[src/rtl/fifo_rd_sched_if.sv]
`default_nettype none
// ============================================================================
//  Module   : fifo_rd_sched_if
//  Purpose  : Bundle of the FIFO read port and the per-consumer burst
//             request / data handshake served by fifo_rd_sched.
//  Revision : 1.0  initial release
// ============================================================================
interface fifo_rd_sched_if #(
  parameter int DSIZE  = 8,
  parameter int NREQ   = 4,
  parameter int BLEN_W = 4
) ();

  // Consumer request side
  logic [NREQ-1:0]        req;
  logic [NREQ*BLEN_W-1:0] blen;
  logic [NREQ-1:0]        rd_ready;
  logic [NREQ-1:0]        rd_valid;
  logic [DSIZE-1:0]       rd_data;
  logic                   rd_last;
  logic [NREQ-1:0]        gnt;
  logic                   done;
  logic                   trunc;

  // FIFO read port
  logic                   rempty;
  logic [DSIZE-1:0]       rdata;
  logic                   rinc;

  // Scheduler side
  modport slave (
    input  req, blen, rd_ready, rempty, rdata,
    output rinc, gnt, rd_valid, rd_data, rd_last, done, trunc
  );

  // FIFO plus consumers side
  modport master (
    output req, blen, rd_ready, rempty, rdata,
    input  rinc, gnt, rd_valid, rd_data, rd_last, done, trunc
  );

endinterface
`default_nettype wire

[src/rtl/fifo_rd_sched.sv]
`default_nettype none
// ============================================================================
//  Module   : fifo_rd_sched
//  Purpose  : Read-side burst scheduler for the async FIFO. Shares the single
//             read port between NREQ consumers, granting whole bursts
//             round-robin and ending each burst on length or empty-timeout.
//  Revision : 1.0  initial release
// ============================================================================
module fifo_rd_sched #(
  parameter int DSIZE  = 8,
  parameter int NREQ   = 4,
  parameter int BLEN_W = 4,
  parameter int TMO    = 15
) (
  input  logic            rclk,
  input  logic            rrst_n,
  fifo_rd_sched_if.slave  bus
);

  localparam int c_ptr_w  = (NREQ > 1) ? $clog2(NREQ) : 1;
  localparam int c_ecnt_w = $clog2(TMO + 1);

  localparam logic [c_ptr_w-1:0]  c_rr_rst  = c_ptr_w'(NREQ - 1);
  localparam logic [c_ecnt_w-1:0] c_tmo_m1  = c_ecnt_w'(TMO - 1);
  localparam logic [c_ecnt_w-1:0] c_tmo_sat = c_ecnt_w'(TMO);
  localparam logic [BLEN_W-1:0]   c_one     = BLEN_W'(1);

  typedef enum logic [0:0] {
    S_IDLE  = 1'b0,
    S_BURST = 1'b1
  } state_t;

  // Registered state
  state_t               r_state;
  logic [NREQ-1:0]      r_gnt;
  logic [c_ptr_w-1:0]   r_gidx;
  logic [c_ptr_w-1:0]   r_rr;
  logic [BLEN_W-1:0]    r_cnt;
  logic [c_ecnt_w-1:0]  r_ecnt;
  logic                 r_done;
  logic                 r_trunc;

  // Combinational helpers
  logic [BLEN_W-1:0]    w_blen_arr [NREQ];
  logic [c_ptr_w-1:0]   w_idx;
  logic [c_ptr_w-1:0]   w_win;
  logic                 w_found;
  logic [BLEN_W-1:0]    w_blen_win;
  logic [BLEN_W-1:0]    w_blen_load;
  logic                 w_in_burst;
  logic                 w_pop;
  logic                 w_last_beat;
  logic                 w_tmo_hit;
  logic [NREQ-1:0]      w_valid;
  logic [DSIZE-1:0]     w_rd_data;

  // Split the packed burst-length bus into one entry per consumer
  always_comb begin
    for (int i = 0; i < NREQ; i++) begin
      w_blen_arr[i] = bus.blen[i*BLEN_W +: BLEN_W];
    end
  end

  // Round-robin search: first set request above the last-served index
  always_comb begin
    w_found = 1'b0;
    w_win   = '0;
    w_idx   = '0;
    for (int k = 1; k <= NREQ; k++) begin
      w_idx = c_ptr_w'((int'(r_rr) + k) % NREQ);
      if (!w_found && bus.req[w_idx]) begin
        w_found = 1'b1;
        w_win   = w_idx;
      end
    end
  end

  // A zero length request still moves one beat
  always_comb begin
    w_blen_win  = w_blen_arr[w_win];
    w_blen_load = (w_blen_win == '0) ? c_one : w_blen_win;
  end

  // Burst-phase pop / last / timeout decode and per-consumer valid
  always_comb begin
    w_in_burst  = (r_state == S_BURST);
    w_pop       = w_in_burst & ~bus.rempty & bus.rd_ready[r_gidx];
    w_last_beat = (r_cnt == c_one);
    w_tmo_hit   = w_in_burst & bus.rempty & (r_ecnt == c_tmo_m1);
    w_valid     = '0;
    if (w_in_burst && !bus.rempty) begin
      w_valid = r_gnt;
    end
  end

  // Arbitration and burst sequencing; done/trunc are one-cycle pulses
  always_ff @(posedge rclk or negedge rrst_n) begin
    if (!rrst_n) begin
      r_state <= S_IDLE;
      r_gnt   <= '0;
      r_gidx  <= '0;
      r_rr    <= c_rr_rst;
      r_cnt   <= '0;
      r_ecnt  <= '0;
      r_done  <= 1'b0;
      r_trunc <= 1'b0;
    end else begin
      r_done  <= 1'b0;
      r_trunc <= 1'b0;
      case (r_state)
        S_IDLE: begin
          if (w_found) begin
            r_gnt   <= NREQ'(1) << w_win;
            r_gidx  <= w_win;
            r_cnt   <= w_blen_load;
            r_ecnt  <= '0;
            r_state <= S_BURST;
          end
        end
        S_BURST: begin
          if (w_pop) begin
            // A pop implies data was present, so the empty run restarts
            r_cnt  <= r_cnt - c_one;
            r_ecnt <= '0;
            if (w_last_beat) begin
              r_state <= S_IDLE;
              r_gnt   <= '0;
              r_rr    <= r_gidx;
              r_done  <= 1'b1;
            end
          end else if (bus.rempty) begin
            if (r_ecnt != c_tmo_sat) begin
              r_ecnt <= r_ecnt + 1'b1;
            end
            if (w_tmo_hit) begin
              r_state <= S_IDLE;
              r_gnt   <= '0;
              r_rr    <= r_gidx;
              r_done  <= 1'b1;
              r_trunc <= 1'b1;
            end
          end else begin
            // Data present but consumer stalled: not an empty condition
            r_ecnt <= '0;
          end
        end
        default: begin
          r_state <= S_IDLE;
          r_gnt   <= '0;
        end
      endcase
    end
  end

  assign w_rd_data    = bus.rdata;
  assign bus.rd_data  = w_rd_data;
  assign bus.rinc     = w_pop;
  assign bus.rd_last  = w_pop & w_last_beat;
  assign bus.rd_valid = w_valid;
  assign bus.gnt      = r_gnt;
  assign bus.done     = r_done;
  assign bus.trunc    = r_trunc;

endmodule
`default_nettype wire

[src/flat_wrapper.sv]
// flat-port wrapper written by rule: the top's interface ports become plain ports
module fifo_rd_sched_flat 
#(
  parameter int DSIZE  = 8,
  parameter int NREQ   = 4,
  parameter int BLEN_W = 4,
  parameter int TMO    = 15
)
  (rclk, rrst_n, bus_req, bus_blen, bus_rd_ready, bus_rempty, bus_rdata, bus_rinc, bus_gnt, bus_rd_valid, bus_rd_data, bus_rd_last, bus_done, bus_trunc);
  fifo_rd_sched_if #(.DSIZE(DSIZE), .NREQ(NREQ), .BLEN_W(BLEN_W)) bus_i ();
  input  logic rclk;
  input  logic rrst_n;
  input wire logic [$bits(bus_i.req)-1:0] bus_req;
  input wire logic [$bits(bus_i.blen)-1:0] bus_blen;
  input wire logic [$bits(bus_i.rd_ready)-1:0] bus_rd_ready;
  input wire logic [$bits(bus_i.rempty)-1:0] bus_rempty;
  input wire logic [$bits(bus_i.rdata)-1:0] bus_rdata;
  output wire logic [$bits(bus_i.rinc)-1:0] bus_rinc;
  output wire logic [$bits(bus_i.gnt)-1:0] bus_gnt;
  output wire logic [$bits(bus_i.rd_valid)-1:0] bus_rd_valid;
  output wire logic [$bits(bus_i.rd_data)-1:0] bus_rd_data;
  output wire logic [$bits(bus_i.rd_last)-1:0] bus_rd_last;
  output wire logic [$bits(bus_i.done)-1:0] bus_done;
  output wire logic [$bits(bus_i.trunc)-1:0] bus_trunc;
  assign bus_i.req = bus_req;
  assign bus_i.blen = bus_blen;
  assign bus_i.rd_ready = bus_rd_ready;
  assign bus_i.rempty = bus_rempty;
  assign bus_i.rdata = bus_rdata;
  assign bus_rinc = bus_i.rinc;
  assign bus_gnt = bus_i.gnt;
  assign bus_rd_valid = bus_i.rd_valid;
  assign bus_rd_data = bus_i.rd_data;
  assign bus_rd_last = bus_i.rd_last;
  assign bus_done = bus_i.done;
  assign bus_trunc = bus_i.trunc;
  fifo_rd_sched #(.DSIZE(DSIZE), .NREQ(NREQ), .BLEN_W(BLEN_W), .TMO(TMO)) u_core (.rclk(rclk), .rrst_n(rrst_n), .bus(bus_i));
endmodule
[config.mk]
export PLATFORM = ihp-sg13g2
export DESIGN_NAME = fifo_rd_sched_flat
export DESIGN_NICKNAME = d
export VERILOG_FILES = /design/src/rtl/fifo_rd_sched_if.sv /design/src/rtl/fifo_rd_sched.sv /design/src/flat_wrapper.sv
export SDC_FILE = /design/constraint.sdc
export NUM_CORES = 1
export LEC_CHECK = 0
export ABC_CLOCK_PERIOD_IN_PS = 1550
export BUFFER_PORTS_ARGS = -buffer_cell sg13g2_buf_2
export CORE_MARGIN = 35
export CORE_UTILIZATION = 51
export CTS_BUF_LIST = sg13g2_buf_4
export DETAILED_ROUTE_END_ITERATION = 8
export PLACE_DENSITY = 0.9
export SLEW_MARGIN = 20
export SYNTH_ARGS = -nofsm -noshare
export SYNTH_HDL_FRONTEND = slang
export SYNTH_SLANG_ARGS = --single-unit
[constraint.sdc]
create_clock -name rclk -period 1.55 [get_ports rclk]
set_input_delay 0.2325 -clock rclk [delete_from_list [all_inputs] [get_ports rclk]]
set_output_delay 0.2325 -clock rclk [all_outputs]
set_load 0.02 [all_outputs]
Yosys cells after proc, flatten, opt, wreduce, memory -nomap -nowiden
Index checks and enable logic that the tools add are counted.
{ "totals": {"register_bits": 19, "in_bits": 35, "wordCells": 109} }
{ "op_classes": {"n_addsub": 6, "n_lt_le_gt_ge": 6, "eq_ne": 10, "shift": 1, "n_mux": 54, "bitwise": 8, "reduce_logical": 16} }
{ "ops": {"columns": ["cell", "n"], "rows": [
  ["4-bit two-way mux", 15],
  ["4-bit case mux with 2 select lines", 3],
  ["1-bit two-way mux", 21],
  ["2-bit two-way mux", 8],
  ["2-bit by 3-bit < comparator with 1-bit output, second input constant", 5],
  ["1-bit binary-select mux with 2-bit select", 5],
  ["3-bit inequality test, second input constant", 3],
  ["4-bit binary-select mux with 2-bit select", 1],
  ["4-bit inequality test, second input constant", 2],
  ["4-bit AND reduction", 2],
  ["2-bit AND reduction", 3],
  ["1-bit bitwise AND", 5],
  ["2-bit by 1-bit adder with 2-bit output, second input constant", 2],
  ["2-bit adder, second input constant", 2],
  ["4-bit by 1-bit adder with 4-bit output, second input constant", 1],
  ["4-bit by 1-bit == test with 1-bit output, second input constant", 1],
  ["4-bit == test, second input constant", 1],
  ["1-bit logical AND", 4],
  ["1-bit zero test", 4],
  ["4-bit zero test", 1],
  ["2-bit inequality test, second input constant", 2],
  ["2-bit nonzero test", 2],
  ["1-bit by 2-bit left shift with 4-bit output, first input constant", 1],
  ["4-bit by 1-bit subtractor with 4-bit output, second input constant", 1],
  ["5 further kinds", 6]
]} }

Longest topological paths before layout
{ "depth": {"ltp_word": 21, "mapped_depth": 9} }

Worst setup path after synthesis
OpenSTA, ideal clock, no wires.
{ "synth_timing": {"kind": "reg2reg", "from": "register u_core.r_gidx[0]", "to": "register u_core.r_gnt[0] (netlist: u_core.bus.gnt[0])", "t_arrival_ns": 1.188, "required_ns": 1.433, "slack_ns": 0.245, "path_stages_with_launch": 9, "path_buffers": 1, "synth_period_minus_slack_ns": 1.305, "path_cell_list": "dfrbpq_1 -> mux4_1 -> and2_2 -> and2_1 -> or2_1 -> buf_8 -> or2_1 -> o21ai_1 -> a21o_1"} }
{ "synth_between": {"elab_chain_cells": 5, "elab_cells_between_ends": 9, "cone_classes": "eq/ne (3); mux (4); bitwise (1); reduce/logical (1)"} }
{ "synth_rtl": {"columns": ["item", "line", "rtl"], "rows": [
  ["from (decl)", "fifo_rd_sched.sv:36", "logic [c_ptr_w-1:0] r_gidx;"],
  ["from (signal assigned)", "fifo_rd_sched.sv:114", "r_gidx <= w_win;"],
  ["1-bit binary-select mux with 2-bit select *", "fifo_rd_sched.sv:87", "w_pop = w_in_burst & ~bus.rempty & bus.rd_ready[r_gidx];"],
  ["1-bit two-way mux (not written as such) *", "fifo_rd_sched.sv:87", null],
  ["1-bit bitwise AND *", "fifo_rd_sched.sv:87", null],
  ["net bus_rinc", "flat_wrapper.sv:18", "output wire logic [$bits(bus_i.rinc)-1:0] bus_rinc;"],
  ["3-bit inequality test (no line) / 4-bit two-way mux (equally long branches)", null, null],
  ["4-bit AND reduction (no line) / 4-bit case mux with 2 select lines (equally long branches)", null, null],
  ["to (signal assigned)", "fifo_rd_sched.sv:113", "r_gnt <= NREQ'(1) << w_win;"],
  ["to (decl)", "fifo_rd_sched.sv:35", "logic [NREQ-1:0] r_gnt;"]
]} }
The timed path passes the listed nets; every way through them passes the cells marked *. The select of a mux whose other input is x is not followed.
A chain may end at the register's enable or synchronous reset.

Worst setup path after layout
{ "layout_timing": {"from": "register u_core.r_gidx[0]", "to": "register u_core.r_gnt[2] (netlist: u_core.bus.gnt[2])"} }
{ "layout_between": {"elab_chain_cells": 5, "elab_cells_between_ends": 9, "cone_classes": "eq/ne (3); mux (4); bitwise (1); reduce/logical (1)"} }
{ "layout_rtl": {"columns": ["item", "line"], "rows": [
  ["1-bit binary-select mux with 2-bit select *", "fifo_rd_sched.sv:87"],
  ["1-bit two-way mux (not written as such) *", "fifo_rd_sched.sv:87"],
  ["1-bit bitwise AND *", "fifo_rd_sched.sv:87"],
  ["3-bit inequality test (no line) / 4-bit two-way mux (equally long branches)", null],
  ["4-bit AND reduction (no line) / 4-bit case mux with 2 select lines (equally long branches)", null]
]} }
Mark *: on every way between the ends. The rest lies on a longest branch, timed or not. The select of a mux whose other input is x is not followed.

==> results.toml <==
[final_layout]
final_common_cell = "buf_2"
final_cell_mix = "buf_2, dfrbpq_1, nor2_1"
final_nets = 217
area_growth_pct = 16.0
drive_above_1_share = 0.287
fillers = 196
postLayoutCoreUtil = 0.645
final_area_um2 = 2550
n_antenna_cell = 0

[floorplan]
n_tap_cell = 0
rows = 16
die_h_um = 136
die_x_um = 136
core_region_area_um2 = 3950
io_pins = 55
dieArea_um2 = 18400
start_util = 0.556

[placed_design]
portBuffers = 38
place.gp.congestion = 0.518
dp_hpwl_um = 4270
placedInstanceArea_um2 = 2470
dp_slack_ns = 0.0976

[critical_path]
crit_slowest_cell = "mux4_1"
critPathMostFrequentCell = "or2_1"
crit_path_cell_trace = "mux4_1 > and2_2 > and2_1 > or2_1 > or2_1 > o21ai_1 > a21o_1"
cp.required_ns = 1.62
arrival_ns = 1.43
crit_path_end_kind = "flip-flop"
critical_path.startpoint_type = "flip-flop"
worstSetupPathType = "reg2reg"
critPathMaxStageDelay_ns = 0.25
crit_fanout = 6

[detailed_routing]
drt-total-wl_um = 5070
vias = 1114
drt_iter0_drc = 44
routed_via_density = 6.15
drc_errors = 0
drt-wirelength-per-cell_um = 28.0
final_antenna_net_count = 0
dr.pass1.iters = 4

[pwr]
powerDensity_nw_per_um2 = 683
vdd_drop_max_mv = 6.71
power.leakage_nw = 105

[timing]
tns_ns = 0
hold_ws_ns = 0.246
drv_slew = 0
worstMarginPinSlew_ns = 0.247
hold_violations = 0
skew_ns = 0.00388
fmax_mhz = 733
finalSetupViolCount = 0
finalCritPeriodShare = 0.880
relSlewSlack = 0.901
drv_fanout = 0
layout_setup_ws_ns = 0.187
rsz0062_at_grt = "false"
fin_crit_ns = 1.36

[synth]
yosysSeqAreaShare = 0.424
synth_cells = 140
synth_cell_types = 32
synth-seq-cells = 19
yosys_warnings = 1
syn_area_per_cell_um2 = 15.7
synthesis.area_um2 = 2190
syn-num-nets = 175

[grt]
grt_max_degree = 9
grt_pass1_wl_um = 7740
grt.overflow.total = 0
antenna_found_initial = 0
grt_pass1_vias = 1163
grt_usage = 0.0391

[clocking]
clock_sinks = 19
numCtsBuffers = 5
path_clk_slew_ns = 0.04
htreeDepth = 2
clockBufferDepth = 2
hold_buffers = 0
cts_root_buffer = "buf_4"
cts-resized-gates = 0
clk_latency_ns = 0.18
postCtsSetupBuffers = 0
cts_tree = "done"

[status]
status = "completed"

[worst_hold_path]
hold_path_class = "in2async"

[run]
drv_cap = 0
## layer usage
layer	routed length, µm	share of wire	GRT usage
Metal2	2600	0.51	0.0928
Metal3	2310	0.46	0.0661
Metal4	162	0.032	0
Metal5	0	0	0
## synth_stat cells, drive strengths merged
library cell   n  area [µm²]
nand3          4        36.3
dfrbpq        19         931
or3            1        12.7
a21o           4        50.8
or2            6        56.2
mux2           4        74.4
mux4           3         114
and3           1        12.7
a221oi         4        58.1
nor2          15         109
a22oi          2        21.7
buf           13         147
nand4          1        10.9
o21ai         10        90.7
a21oi          9        87.1
and2           9        83.5
nand2         13        98.0
nor4           3        43.5
nor2b          2        21.8
nor3           2        18.1
nand2b         7        63.5
xnor2          1        14.5
inv            7        38.1
## registers in the layout, indices dropped and copies added, names as in the netlist
signal and cells:
u_core.bus.done 1, u_core.r_gidx 2, u_core.r_ecnt 4, u_core.r_rr 2
u_core.r_cnt 4, u_core.bus.gnt 4, u_core.bus.trunc 1, u_core.r_state 1
## metrics by stage
step | total power [W] | instances
after floorplan | 0.00136 | 140
after global placement | 0.00149 | 175
after detailed placement | 0.00152 | 175
after CTS | 0.00175 | 181
after global routing | 0.00183 | 181
final | 0.00174 | 181
## kinds of logic after synthesis
| group | count (synthesis) | synth area share |
|---|---|---|
| flip-flops | 19 | 0.424 |
| buffers and inverters | 20 | 0.0844 |
| AND/OR/NAND/NOR | 64 | 0.258 |
| AO/OA/AOI/OAI | 29 | 0.141 |
| multiplexers | 7 | 0.0860 |
| XOR/XNOR | 1 | 0.00662 |
## worst max-delay path: cells and delay by family, from the launching register on
kind | cells | cell delay [ns]
AO/OA/AOI/OAI | 2 | 0.26
flip-flops | 1 | 0.23
multiplexers | 1 | 0.25
AND/OR/NAND/NOR | 4 | 0.49
## layout make-up
| type | instances | area [µm²] | area share |
|---|---|---|---|
| repair buffers | 48 | 421 | 0.165 |
| clock buffers | 5 | 72.6 | 0.0285 |
| flip-flops and latches | 19 | 931 | 0.366 |
| inverters | 7 | 38.1 | 0.0150 |
| clock inverters | 1 | 5.44 | 0.00214 |
| multi-input cells | 101 | 1080 | 0.423 |
## power by group
part           total, W  internal, W  switching (W)
combinational  0.000556     0.000280       0.000276
clock          0.000225     0.000120       0.000105
sequential     0.000958     0.000858       0.000100
## path summary, 6_finish.rpt
kind | from | endpoint | slack [ns] | depth (start not counted)
max reg2reg | u_core.r_gidx[0] | u_core.bus.gnt[2] | 0.19 | 7
min | rrst_n | u_core.r_ecnt[3] | 0.25 | 1
max | u_core.r_gidx[0] | u_core.bus.gnt[2] | 0.19 | 7
min in group rclk | bus_rempty | u_core.r_ecnt[1] | 0.25 | 3
min reg2reg | u_core.r_gidx[1] | u_core.r_rr[1] | 0.32 | 1
max in group asynchronous | rrst_n | u_core.r_rr[0] | 0.99 | 2
(Power assumes the default switching activity.)
